`src/rtl/serial_receptor_if.sv`:
```
// rtl/serial_receptor_if.sv - line, consumer and status signals of the UART byte receiver
//
// Purpose : bundles every non-clock, non-reset signal of serial_receptor.
// Signals : RXD           asynchronous UART line, idle high
//           LEER          consumer acknowledge, one-cycle pulse
//           DATO[7:0]     last accepted byte
//           VALIDO        DATO holds an unread byte
//           SOBRECARGA    sticky overrun flag
//           ERROR_TRAMA   one-cycle pulse on a bad stop bit
//           ERROR_PARIDAD one-cycle pulse on a parity mismatch
//           OCUPADO       receiver is inside a frame
//           LEDS[7:0]     copy of DATO for the board display
// Modports: master = the receiver, slave = the line driver / byte consumer.

interface serial_receptor_if;
   logic       RXD;
   logic       LEER;
   logic [7:0] DATO;
   logic       VALIDO;
   logic       SOBRECARGA;
   logic       ERROR_TRAMA;
   logic       ERROR_PARIDAD;
   logic       OCUPADO;
   logic [7:0] LEDS;

   modport master (
      input  RXD,
      input  LEER,
      output DATO,
      output VALIDO,
      output SOBRECARGA,
      output ERROR_TRAMA,
      output ERROR_PARIDAD,
      output OCUPADO,
      output LEDS
   );

   modport slave (
      output RXD,
      output LEER,
      input  DATO,
      input  VALIDO,
      input  SOBRECARGA,
      input  ERROR_TRAMA,
      input  ERROR_PARIDAD,
      input  OCUPADO,
      input  LEDS
   );
endinterface

```
`src/rtl/serial_receptor.sv`:
```
// rtl/serial_receptor.sv - UART byte receiver, 8 data bits LSB first, 1 stop bit
//
// Purpose : oversampled UART receiver with a one-byte holding register,
//           overrun detection and framing-error reporting.
// Options : define PARIDAD_EN to expect an even-parity bit after bit 7.
//           Without it ERROR_PARIDAD is tied to 0; the port list is the same.
// Ports   : CLK50  system clock, all logic on its rising edge
//           RST    synchronous active-high reset
//           bus    serial_receptor_if.master (RXD, LEER in; DATO, VALIDO,
//                  SOBRECARGA, ERROR_TRAMA, ERROR_PARIDAD, OCUPADO, LEDS out)
// Param   : CLKS_PER_BIT  CLK50 cycles per bit (>= 2)

module serial_receptor #(
   parameter int CLKS_PER_BIT = 5208
) (
   input  logic                CLK50,
   input  logic                RST,
   serial_receptor_if.master   bus
);

   localparam int TW = (CLKS_PER_BIT > 1) ? $clog2(CLKS_PER_BIT) : 1;

   // The timer counts down and a sample is taken on the cycle it reads 0,
   // so "load N" is stored as N-1 and the range stays 0..CLKS_PER_BIT-1.
   localparam int HALF_M1 = (CLKS_PER_BIT / 2 > 0) ? (CLKS_PER_BIT / 2 - 1) : 0;
   localparam int FULL_M1 = CLKS_PER_BIT - 1;
   localparam logic [TW-1:0] T_HALF = HALF_M1[TW-1:0];
   localparam logic [TW-1:0] T_FULL = FULL_M1[TW-1:0];

   localparam logic [2:0] INICIO   = 3'd0;
   localparam logic [2:0] ARRANQUE = 3'd1;
   localparam logic [2:0] DATOS    = 3'd2;
`ifdef PARIDAD_EN
   localparam logic [2:0] PARIDAD  = 3'd3;
`endif
   localparam logic [2:0] PARADA   = 3'd4;
   localparam logic [2:0] ESPERA   = 3'd5;

   // Line synchronizer and edge history
   logic rx_meta_q, rx_meta_d;
   logic rx_sync_q, rx_sync_d;
   logic rx_prev_q, rx_prev_d;

   // Frame state
   logic [2:0]    state_q, state_d;
   logic [TW-1:0] timer_q, timer_d;
   logic [2:0]    idx_q, idx_d;
   logic [7:0]    shift_q, shift_d;
   logic          bad_q, bad_d;        // frame already known to be discarded

   // Consumer-visible registers
   logic [7:0] dato_q, dato_d;
   logic       valido_q, valido_d;
   logic       sobrecarga_q, sobrecarga_d;
   logic       err_trama_q, err_trama_d;
`ifdef PARIDAD_EN
   logic       err_par_q, err_par_d;
`endif

   logic accept;
   logic tick;
   logic rx;

   assign rx   = rx_sync_q;
   assign tick = (timer_q == '0);

   always_comb begin
      rx_meta_d    = bus.RXD;
      rx_sync_d    = rx_meta_q;
      rx_prev_d    = rx_sync_q;

      state_d      = state_q;
      timer_d      = timer_q;
      idx_d        = idx_q;
      shift_d      = shift_q;
      bad_d        = bad_q;
      err_trama_d  = 1'b0;
`ifdef PARIDAD_EN
      err_par_d    = 1'b0;
`endif
      accept       = 1'b0;

      case (state_q)
         INICIO: begin
            // A start bit is a 1 -> 0 transition of the synchronized line,
            // so a line stuck low after a break does not retrigger.
            if (rx_prev_q && !rx) begin
               state_d = ARRANQUE;
               timer_d = T_HALF;
            end
         end

         ARRANQUE: begin
            if (tick) begin
               if (!rx) begin
                  state_d = DATOS;
                  timer_d = T_FULL;
                  idx_d   = 3'd0;
                  bad_d   = 1'b0;
               end else begin
                  state_d = INICIO;   // glitch, not a real start bit
               end
            end else begin
               timer_d = timer_q - TW'(1);
            end
         end

         DATOS: begin
            if (tick) begin
               shift_d[idx_q] = rx;
               timer_d        = T_FULL;
               idx_d          = idx_q + 3'd1;
               if (idx_q == 3'd7) begin
`ifdef PARIDAD_EN
                  state_d = PARIDAD;
`else
                  state_d = PARADA;
`endif
               end
            end else begin
               timer_d = timer_q - TW'(1);
            end
         end

`ifdef PARIDAD_EN
         PARIDAD: begin
            if (tick) begin
               // Even parity: data bits plus parity bit must XOR to 0.
               if ((^shift_q) ^ rx) begin
                  err_par_d = 1'b1;
                  bad_d     = 1'b1;
               end
               timer_d = T_FULL;
               state_d = PARADA;
            end else begin
               timer_d = timer_q - TW'(1);
            end
         end
`endif

         PARADA: begin
            if (tick) begin
               if (rx) begin
                  accept  = !bad_q;
                  state_d = INICIO;
               end else begin
                  err_trama_d = 1'b1;
                  state_d     = ESPERA;
               end
            end else begin
               timer_d = timer_q - TW'(1);
            end
         end

         ESPERA: begin
            // Hold off until the line returns to idle so a break
            // reports exactly one framing error.
            if (rx) begin
               state_d = INICIO;
            end
         end

         default: begin
            state_d = INICIO;
         end
      endcase
   end

   // Holding register, overrun and acknowledge handling
   always_comb begin
      dato_d       = dato_q;
      valido_d     = valido_q;
      sobrecarga_d = sobrecarga_q;

      if (accept) begin
         dato_d   = shift_q;
         valido_d = 1'b1;
         // A read in the same cycle consumes the old byte, so no overrun.
         if (valido_q && !bus.LEER) begin
            sobrecarga_d = 1'b1;
         end
      end else if (bus.LEER && valido_q) begin
         valido_d     = 1'b0;
         sobrecarga_d = 1'b0;
      end
   end

   always_ff @(posedge CLK50) begin
      if (RST) begin
         rx_meta_q    <= 1'b1;
         rx_sync_q    <= 1'b1;
         rx_prev_q    <= 1'b1;
         state_q      <= INICIO;
         timer_q      <= '0;
         idx_q        <= 3'd0;
         shift_q      <= 8'h00;
         bad_q        <= 1'b0;
         dato_q       <= 8'h00;
         valido_q     <= 1'b0;
         sobrecarga_q <= 1'b0;
         err_trama_q  <= 1'b0;
`ifdef PARIDAD_EN
         err_par_q    <= 1'b0;
`endif
      end else begin
         rx_meta_q    <= rx_meta_d;
         rx_sync_q    <= rx_sync_d;
         rx_prev_q    <= rx_prev_d;
         state_q      <= state_d;
         timer_q      <= timer_d;
         idx_q        <= idx_d;
         shift_q      <= shift_d;
         bad_q        <= bad_d;
         dato_q       <= dato_d;
         valido_q     <= valido_d;
         sobrecarga_q <= sobrecarga_d;
         err_trama_q  <= err_trama_d;
`ifdef PARIDAD_EN
         err_par_q    <= err_par_d;
`endif
      end
   end

   assign bus.DATO        = dato_q;
   assign bus.LEDS        = dato_q;
   assign bus.VALIDO      = valido_q;
   assign bus.SOBRECARGA  = sobrecarga_q;
   assign bus.ERROR_TRAMA = err_trama_q;
   assign bus.OCUPADO     = (state_q != INICIO);
`ifdef PARIDAD_EN
   assign bus.ERROR_PARIDAD = err_par_q;
`else
   assign bus.ERROR_PARIDAD = 1'b0;
`endif

endmodule
```
`src/flat_wrapper.sv`:
```
// flat-port wrapper written by rule: the top's interface ports become plain ports
module serial_receptor_flat 
#(
   parameter int CLKS_PER_BIT = 5208
)
  (CLK50, RST, bus_RXD, bus_LEER, bus_DATO, bus_VALIDO, bus_SOBRECARGA, bus_ERROR_TRAMA, bus_ERROR_PARIDAD, bus_OCUPADO, bus_LEDS);
  serial_receptor_if bus_i ();
  input  logic CLK50;
  input  logic RST;
  input wire logic [$bits(bus_i.RXD)-1:0] bus_RXD;
  input wire logic [$bits(bus_i.LEER)-1:0] bus_LEER;
  output wire logic [$bits(bus_i.DATO)-1:0] bus_DATO;
  output wire logic [$bits(bus_i.VALIDO)-1:0] bus_VALIDO;
  output wire logic [$bits(bus_i.SOBRECARGA)-1:0] bus_SOBRECARGA;
  output wire logic [$bits(bus_i.ERROR_TRAMA)-1:0] bus_ERROR_TRAMA;
  output wire logic [$bits(bus_i.ERROR_PARIDAD)-1:0] bus_ERROR_PARIDAD;
  output wire logic [$bits(bus_i.OCUPADO)-1:0] bus_OCUPADO;
  output wire logic [$bits(bus_i.LEDS)-1:0] bus_LEDS;
  assign bus_i.RXD = bus_RXD;
  assign bus_i.LEER = bus_LEER;
  assign bus_DATO = bus_i.DATO;
  assign bus_VALIDO = bus_i.VALIDO;
  assign bus_SOBRECARGA = bus_i.SOBRECARGA;
  assign bus_ERROR_TRAMA = bus_i.ERROR_TRAMA;
  assign bus_ERROR_PARIDAD = bus_i.ERROR_PARIDAD;
  assign bus_OCUPADO = bus_i.OCUPADO;
  assign bus_LEDS = bus_i.LEDS;
  serial_receptor #(.CLKS_PER_BIT(CLKS_PER_BIT)) u_core (.CLK50(CLK50), .RST(RST), .bus(bus_i));
endmodule
```
`config.mk`:
```
export PLATFORM = asap7
export DESIGN_NAME = serial_receptor_flat
export DESIGN_NICKNAME = d
export VERILOG_FILES = /design/src/rtl/serial_receptor_if.sv /design/src/rtl/serial_receptor.sv /design/src/flat_wrapper.sv
export SDC_FILE = /design/constraint.sdc
export NUM_CORES = 1
export LEC_CHECK = 0
export ABC_AREA = 1
export BUFFER_PORTS_ARGS = -buffer_cell BUFx2_ASAP7_75t_R
export CORE_ASPECT_RATIO = 1.5
export CORE_MARGIN = 1
export CORE_UTILIZATION = 54
export CORNER = TC
export DETAILED_ROUTE_END_ITERATION = 16
export PLACE_DENSITY_LB_ADDON = 0.08
export RECOVER_POWER = 25
export REMOVE_ABC_BUFFERS = 1
export SYNTH_ARGS = -nofsm -noshare
export SYNTH_HDL_FRONTEND = slang
export SYNTH_SLANG_ARGS = --single-unit
```
`constraint.sdc`:
```
# times in ps, capacitances in fF
create_clock -name CLK50 -period 300 [get_ports CLK50]
set_input_delay 60 -clock CLK50 [delete_from_list [all_inputs] [get_ports CLK50]]
set_output_delay 60 -clock CLK50 [all_outputs]
set_load 10 [all_outputs]
```
; ---- After elaboration in Yosys (flattened, before gate mapping)
; Cells that the tools add are included.
[classes]
add_sub_neg = 2
mul = 0
n_div = 0
order_cmp = 2
eq_ne = 15
n_shift = 0
mux = 30
n_bitwise = 2
n_reduce_logical = 18
[ops]
columns = op, count
row1 = 2-to-1 mux 13 bit, 5
row2 = one-hot mux 13 bit (4 select lines), 1
row3 = 2-to-1 mux 3 bit, 10
row4 = one-hot mux 3 bit (5 select lines), 1
row5 = logical NOT 13 bit, 1
row6 = subtractor 13 x 1 -> 13 bit (second input constant), 1
row7 = inequality test 2 x 1 -> 1 bit (second input constant), 6
row8 = == test 3 bit (second input constant), 3
row9 = 2-to-1 mux 1 bit, 9
row10 = bitwise mux 8 bit, 1
row11 = AND reduction 4 bit, 2
row12 = inequality test 2 bit (second input constant), 3
row13 = one-hot mux 3 bit (2 select lines), 1
row14 = AND reduction 6 bit, 1
row15 = logical AND 1 bit, 4
row16 = less-than comparator 3 x 4 -> 1 bit (second input constant), 1
row17 = AND reduction 2 bit, 2
row18 = nonzero test 2 bit, 2
row19 = nonzero test 4 bit, 1
row20 = adder 3 x 1 -> 3 bit (second input constant), 1
row21 = demux 1 bit (select 3 bit), 1
row22 = == test 3 x 1 -> 1 bit (second input constant), 1
row23 = == test 3 x 2 -> 1 bit (second input constant), 1
row24 = greater-or-equal comparator 3 x 1 -> 1 bit (second input constant), 1
row25 = other kinds (7), 9
[word_totals]
regBits = 41
latchBits = 0
ramBits = 0
romBits = 0
in_bits = 4
out_inout_bits = 21
elab_cells = 80
mem_count = 0

; ---- Longest topological paths before layout
; Gate-level depths: netlist of the first run.
[logic_depth]
ltp_word = 5
ltp_mapped = 10

; ---- Worst setup path before layout of the first run
; OpenSTA, ideal clock, no wires.
[synth_path]
kind = reg-to-reg
from = register u_core.timer_q[0]
to = register u_core.state_q[0]
setup_ps = 21.5
t_arrival_ps = 294.8
t_required_ps = 278.5
path_slack_ps = -16.3
stages_incl_launch_ff = 11
path_buffers = 1
synth_period_minus_slack_ps = 316.3
path_cell_list = DFFHQNx1 > NAND2x2 > NOR2x2 > NAND2x2 > NOR2x2 > BUFx4f > INVx1 > NAND2x1 > INVx1 > OAI21x1 > AOI21x1
[synth_via]
elab_chain_cells = 3
word_cells_on_any_way = 5
[synth_rtl]
columns = item, line_no
row1 = from (decl), serial_receptor.sv:46  ; logic [TW-1:0] timer_q, timer_d;
row2 = from (signal assigned), serial_receptor.sv:210  ; timer_q <= timer_d;
row3 = logical NOT 13 bit *, serial_receptor.sv:65  ; assign tick = (timer_q == '0);
row4 = inequality test 2 x 1 -> 1 bit (no line), -
row5 = AND reduction 6 bit (no line) *, -
row6 = to (signal assigned), serial_receptor.sv:209  ; state_q <= state_d;
row7 = to (decl), serial_receptor.sv:45  ; logic [2:0] state_q, state_d;
; Every way passes the cells marked *; elsewhere a longest branch is shown, timed or not.
; A chain may end at the register's enable or synchronous reset.

; ---- Worst setup path in the final report of the first run
[layout_path]
from = register u_core.timer_q[8]
to = register u_core.timer_q[0]
[layout_via]
elab_chain_cells = 3
word_cells_on_any_way = 7
[layout_rtl]
columns = item, line_no
row1 = logical NOT 13 bit *, serial_receptor.sv:65
row2 = inequality test 3 bit (no line) (tied with other cells), -
row3 = AND reduction 4 bit (no line) or one-hot mux 13 bit (4 select lines) (tied branches), -
; Marked as above.

==> results.tsv, run 1 <==
metric	value	unit
largest delay contributor family on the critical path	simple AND/OR/NAND/NOR gates	
Clock Sinks	41	
worst-path maximum fanout	7	
DRT Wirelength	568	um
Routed M3 length	333	um
share of cells above drive strength 1	27.2	%
Setup violations, final	0	
crit path from	u_core.timer_q[8]	
Antenna Violating Nets Remaining	0	
commonest non-fill, non-tap cell in the layout	DFFHQNx1	
Critical path buffers and inverters	1	
Root Driver	BUFx2	
Detailed Routing Iterations Pass 1	2	
Final Worst Setup Slack	13.0	ps
CP dominant cell by count	AOI21x1	
final hold violation count	0	
core area	63.5	sq um
die height	11.9	um
CTS tree	built	
Worst IR Drop VDD	3.42	mV
pre-CTS setup slack	14.7	ps
synth unique cells	28	
Tcrit/Tclk final	95.7	%
initial cell density of the core	55.6	%
Worst-path clk slew	39	ps
most frequent cells in the layout	DFFHQNx1, INVx1, NAND2x1	
M4 wire length	29	um
worst min path class	in -> reg	
slew margin rel.	69.6	%
# nets final	331	
Avg Cell Area, Syn	0.121	sq um
crit path to	u_core.timer_q[0]	
YS warnings	1	
wl on M2	184	um
CTS buffer count	5	
hpwl dp	464	um
Seq/Total Area, Yosys	33.9	%
worst r2r dst	u_core.timer_q[0]	
Worst Path Arrival	327	ps
crit start category	flop	
Initial DRC Count	27	
ANT cells	0	
Gate Count Post-Synth	291	
Max clock buf depth	2	
pin count of the biggest net entering global routing	22	
worst setup path class	reg -> reg	
Yosys reg bits	41	
Area Overhead vs Synth	14.7	%
r2r startpoint	u_core.timer_q[8]	
Clk Latency, worst-skew pair	56	ps
Final Max Slew Viols	0	
wire length per cell	1.42	um
Via density	5.71	
outcome	completed	
Max Fclk	3480	MHz
Critical-path top delay cell	DFFHQNx1	
mapped cell area	35.3	sq um
worst-path cell chain	NAND2x2, NOR2x1, NAND2x1, NOR2x2, AOI21x1, BUFx3, OAI21x1, AOI21x1	
gpl congestion	0.502	
DRC viols	0	
type of destination of the critical path	flop	
via count	2277	
max-cap violation count	0	
critical path's largest stage delay	69	ps
RSZ-0062 raised after global routing	yes	
critical path depth	8	
H-tree lvl count	2	
fin crit period	287	ps
GRT overflow	0	
Die W	8.60	um
All-Layer GR Usage	7.59	%
full die area	102	sq um
TNS Setup	0	ps
worst endpoint required time	340	ps
clock skew	6.16	ps
number of global-route vias before repair	2329	
Leak	36.6	nW
first-pass GRT wire length	994	um
Std-Cell Rows	36	
I/O Buffers	23	
P per Cell Area	13800	nW/um^2
Worst Reg-to-Reg Cells	8	
Worst-Margin Slew	97.1	ps
worst reg-to-reg setup slack	13	ps
io pins	25	
-- stage by stage --
step	cell area (sq um)	utilization [%]	total power, mW	cells	hold WS (ps)
finish	40.5	63.8	0.558	399	21.7
global route	40.5	63.8	0.579	399	16.4
CTS	40.4	63.6	0.561	398	19.4
detailed placement	39.7	62.6	0.482	391	46.9
global placement	39.7	62.6	0.481	391	46.9
floorplan	33.8	-	0.421	272	45.7
-- kinds of logic after synthesis --
logic type      share of synthesized area, %
other cells                            0.124
buf+inv                                 9.54
fa+ha+maj                              0.372
xor+xnor                                1.36
compound gates                          25.6
simple gates                            29.1
flops                                   33.9
-- how the worst min path moves through the flow --
stage | from | end | slack (ps) | cells after the start
after floorplan | u_core.rx_meta_q | u_core.rx | 46 | 1
after global placement | u_core.rx_meta_q | u_core.rx | 47 | 1
after detailed placement | u_core.rx_meta_q | u_core.rx | 47 | 1
after CTS | bus_RXD | u_core.rx_meta_q | 19 | 2
after global routing | bus_RXD | u_core.rx_meta_q | 16 | 2
final | bus_RXD | u_core.rx_meta_q | 22 | 2
-- cell type report --
| cell class | instances | area (sq um) |
|---|---|---|
| flip-flops and latches | 41 | 12.0 |
| clock buffers | 6 | 0.569 |
| repair buffers | 48 | 3.94 |
| multi-input cells | 188 | 19.9 |
| inverters | 42 | 1.87 |
| tie cells | 1 | 0.0437 |
| fillers | 380 | 23.0 |
| clock inverters | 1 | 0.0729 |
| well taps | 72 | 2.10 |
-- state kept, by name, summed over array words and instances, names as in the netlist --
register	count
u_core.bus.ERROR_TRAMA	1
u_core.bus.DATO	8
u_core.rx_meta_q	1
u_core.bus.SOBRECARGA	1
u_core.bus.VALIDO	1
u_core.rx	1
u_core.state_q	3
u_core.shift_q	8
u_core.rx_prev_q	1
u_core.idx_q	3
u_core.timer_q	13
-- power by group --
group | internal (mW) | total (mW) | switching, mW
clock | 0.0323 | 0.0846 | 0.0523
combinational | 0.107 | 0.279 | 0.173
sequential | 0.182 | 0.194 | 0.0121
total | 0.321 | 0.558 | 0.237
-- routing by layer --
layer / share of wire [%] / vias to the layer above / global-route usage [%]
M7: 0 / - / 0
M6: 0 / 0 / 0
M5: 3.5 / 0 / 2.76
M4: 5.1 / 20 / 2.05
M3: 59 / 67 / 18.7
M2: 32 / 1195 / 12.9
M1: - / 995 / -
-- repair_timing --
action	CTS	global route
endpoints found under the hold margin	0	0
hold buffers	0	0
resized for setup	0	2
endpoints found under the setup margin	0	12
setup buffers	0	1
-- synthesized netlist by cell type (all sizes together) --
cell type | instances | share of area, %
AND3 | 8 | 2.0
OR3 | 4 | 0.99
AOI21 | 35 | 12
TIELO | 1 | 0.12
XOR2 | 2 | 0.91
OR2 | 8 | 2.0
AO21 | 13 | 3.2
OR4 | 2 | 0.58
AND2 | 9 | 2.2
DFFHQN | 41 | 34
AOI22 | 2 | 0.83
NOR2 | 18 | 4.8
NAND3 | 11 | 5.0
AND4 | 1 | 0.29
BUF | 19 | 4.3
NAND2 | 40 | 10
OA21 | 6 | 1.7
INV | 42 | 5.2
NOR3 | 2 | 0.91
OAI21 | 25 | 8.3
XNOR2 | 1 | 0.45
MAJ | 1 | 0.37
(Power assumes the default switching activity.)
==> run 2: changes to the inputs <==
- CELL_PAD_IN_SITES_DETAIL_PLACEMENT: not set -> 1
- CELL_PAD_IN_SITES_GLOBAL_PLACEMENT: not set -> 1
- CORE_UTILIZATION: 54 -> 42
- CTS_CLUSTER_SIZE: not set -> 30
==> run 2 against run 1 <==
  * Final area is 0.47% higher
  * Sequential cell count stayed put
  * Routed wire length increased by 12%
  * Die area grew 23%
  * Sequential power is essentially flat
  * Cell count up 1.8%
==> results.tsv, run 2 (same netlist as run 1, synthesis figures left out) <==
metric	value	unit	change
first-pass GRT wire length	1.06	mm	+6.7%
Detailed Routing Iterations Pass 1	2		unchanged
Worst IR Drop VDD	3.53	mV	+3.2%
final hold violation count	0		unchanged
# resized after CTS	0		unchanged
die height	13.2	um	+11%
worst-path maximum fanout	6		-1
hold buffer count at CTS	0		unchanged
CTS buffer count	5		unchanged
Clock Sinks	41		unchanged
Root Driver	BUFx4		
outcome	completed		
Clk Latency, worst-skew pair	56	ps	about the same
worst setup path class	reg -> reg		
Layout Utilization	49.3	%	-14 points
worst min path class	in -> reg		
CTS tree	built		
All-Layer GR Usage	6.62	%	-0.97 points
ANT cells	0		unchanged
Worst-Margin Slew	146	ps	+48.8 ps
Std-Cell Rows	41		+14%
slew margin rel.	54.4	%	-15 points
Reg with most FFs	u_core.timer_q		
Final Worst Setup Slack	13.4	ps	+0.348 ps
GRT overflow	0		unchanged
Max Fclk	3490	MHz	+0.12%
crit start category	flop		
type of destination of the critical path	flop		
Max clock buf depth	2		unchanged
full die area	125	sq um	+23%
Worst Path Arrival	339	ps	+12 ps
pre-CTS setup slack	15.2	ps	+0.509 ps
max reg flops	13		unchanged
core area	82.5	sq um	+30%
Worst-path clk slew	23	ps	-16 ps
post-CTS setup buffer count	0		unchanged
hpwl dp	517	um	+11%
Setup violations, final	0		unchanged
RSZ-0062 raised after global routing	no		
wire length per cell	1.56	um	+9.9%
DRT Wirelength	635	um	+12%
gpl congestion	0.519		+3.3%
Area Overhead vs Synth	15.2	%	
number of global-route vias before repair	2437		+4.6%
# nets final	329		-0.60%
fin crit period	287	ps	-0.348 ps
Routed M3 length	382	um	+15%
Initial DRC Count	7		-74%
most frequent cells in the layout	INVx1, DFFHQNx1, NAND2x1		
I/O Buffers	23		unchanged
Final Max Slew Viols	0		unchanged
Tcrit/Tclk final	95.5	%	-0.12 points
share of cells above drive strength 1	26.5	%	-0.67 points
P per Cell Area	13900	nW/um^2	+0.58%
io pins	25		unchanged
DRC viols	0		unchanged
via count	2305		+1.2%
clock skew	3.05	ps	-3.10 ps
Leak	36.5	nW	-0.12%
Die W	9.49	um	+10%
Via density	5.68		-0.52%
wl on M2	208	um	+13%
worst endpoint required time	352	ps	+12 ps
Total Power	0.564	mW	+1.0%
initial cell density of the core	42.8	%	-13 points
H-tree lvl count	2		unchanged
worst reg-to-reg setup slack	13	ps	about the same
Antenna Violating Nets Remaining	0		unchanged
M4 wire length	26	um	-10%
max-cap violation count	0		unchanged
pin count of the biggest net entering global routing	22		unchanged
cell area after layout	40.7	sq um	+0.47%
Placed Area	39.9	sq um	+0.51%
[run 2: changes by cell type in the layout (fill, tap and decap cells not counted), sizes merged]
cell / change
INV: -1
BUF: -2
[run 2: metal layers]
| metal | GRT usage [%] | part of all wire [%] |
|---|---|---|
| M3 | 16.8 | 60 |
| M7 | 0 | 0 |
| M6 | 0 | 0 |
| M2 | 10.8 | 33 |
| M5 | 2.13 | 2.7 |
| M4 | 1.75 | 4.1 |
[run 2: worst max-delay path, cell delays in order (launching register included)]
cell and delay, ps:
DFFHQNx1 72, INVx1 26, AND3x1 38, INVx1 19, NAND2x1 26, NOR2x1 37
BUFx3 35, OAI21x1 16, AOI21x1 12
[run 2: power by group]
group | total, mW | switching (mW) | internal (mW)
Sequential | 0.195 | 0.0127 | 0.182
Clock | 0.0944 | 0.0502 | 0.0443
Combinational | 0.274 | 0.173 | 0.101
Total | 0.564 | 0.236 | 0.328
[run 2: worst paths after layout]
check                     from                 to  cells past startpoint
min reg2reg   u_core.rx_meta_q          u_core.rx                      1
max          u_core.state_q[0]  u_core.timer_q[1]                      8
max reg2reg  u_core.state_q[0]  u_core.timer_q[1]                      8
min                    bus_RXD   u_core.rx_meta_q                      2
[run 2: cell type report]
cell class | count | area, sq um
clock buffer | 6 | 0.714
fill | 596 | 41.8
inverter | 42 | 1.85
multi-input combinational | 188 | 20.0
sequential | 41 | 12.0
tap | 82 | 2.39
tie | 1 | 0.0437
timing repair buffer | 46 | 3.72
[run 2: metrics by stage]
| step | std cells | TNS (ps) | hold slack [ps] |
|---|---|---|---|
| after global routing | 406 | 0 | 21.0 |
| final | 406 | 0 | 23.8 |
| after detailed placement | 400 | 0 | 46.4 |
| after CTS | 406 | 0 | 22.5 |
| after global placement | 400 | 0 | 45.9 |
| after floorplan | 272 | -708 | 45.7 |
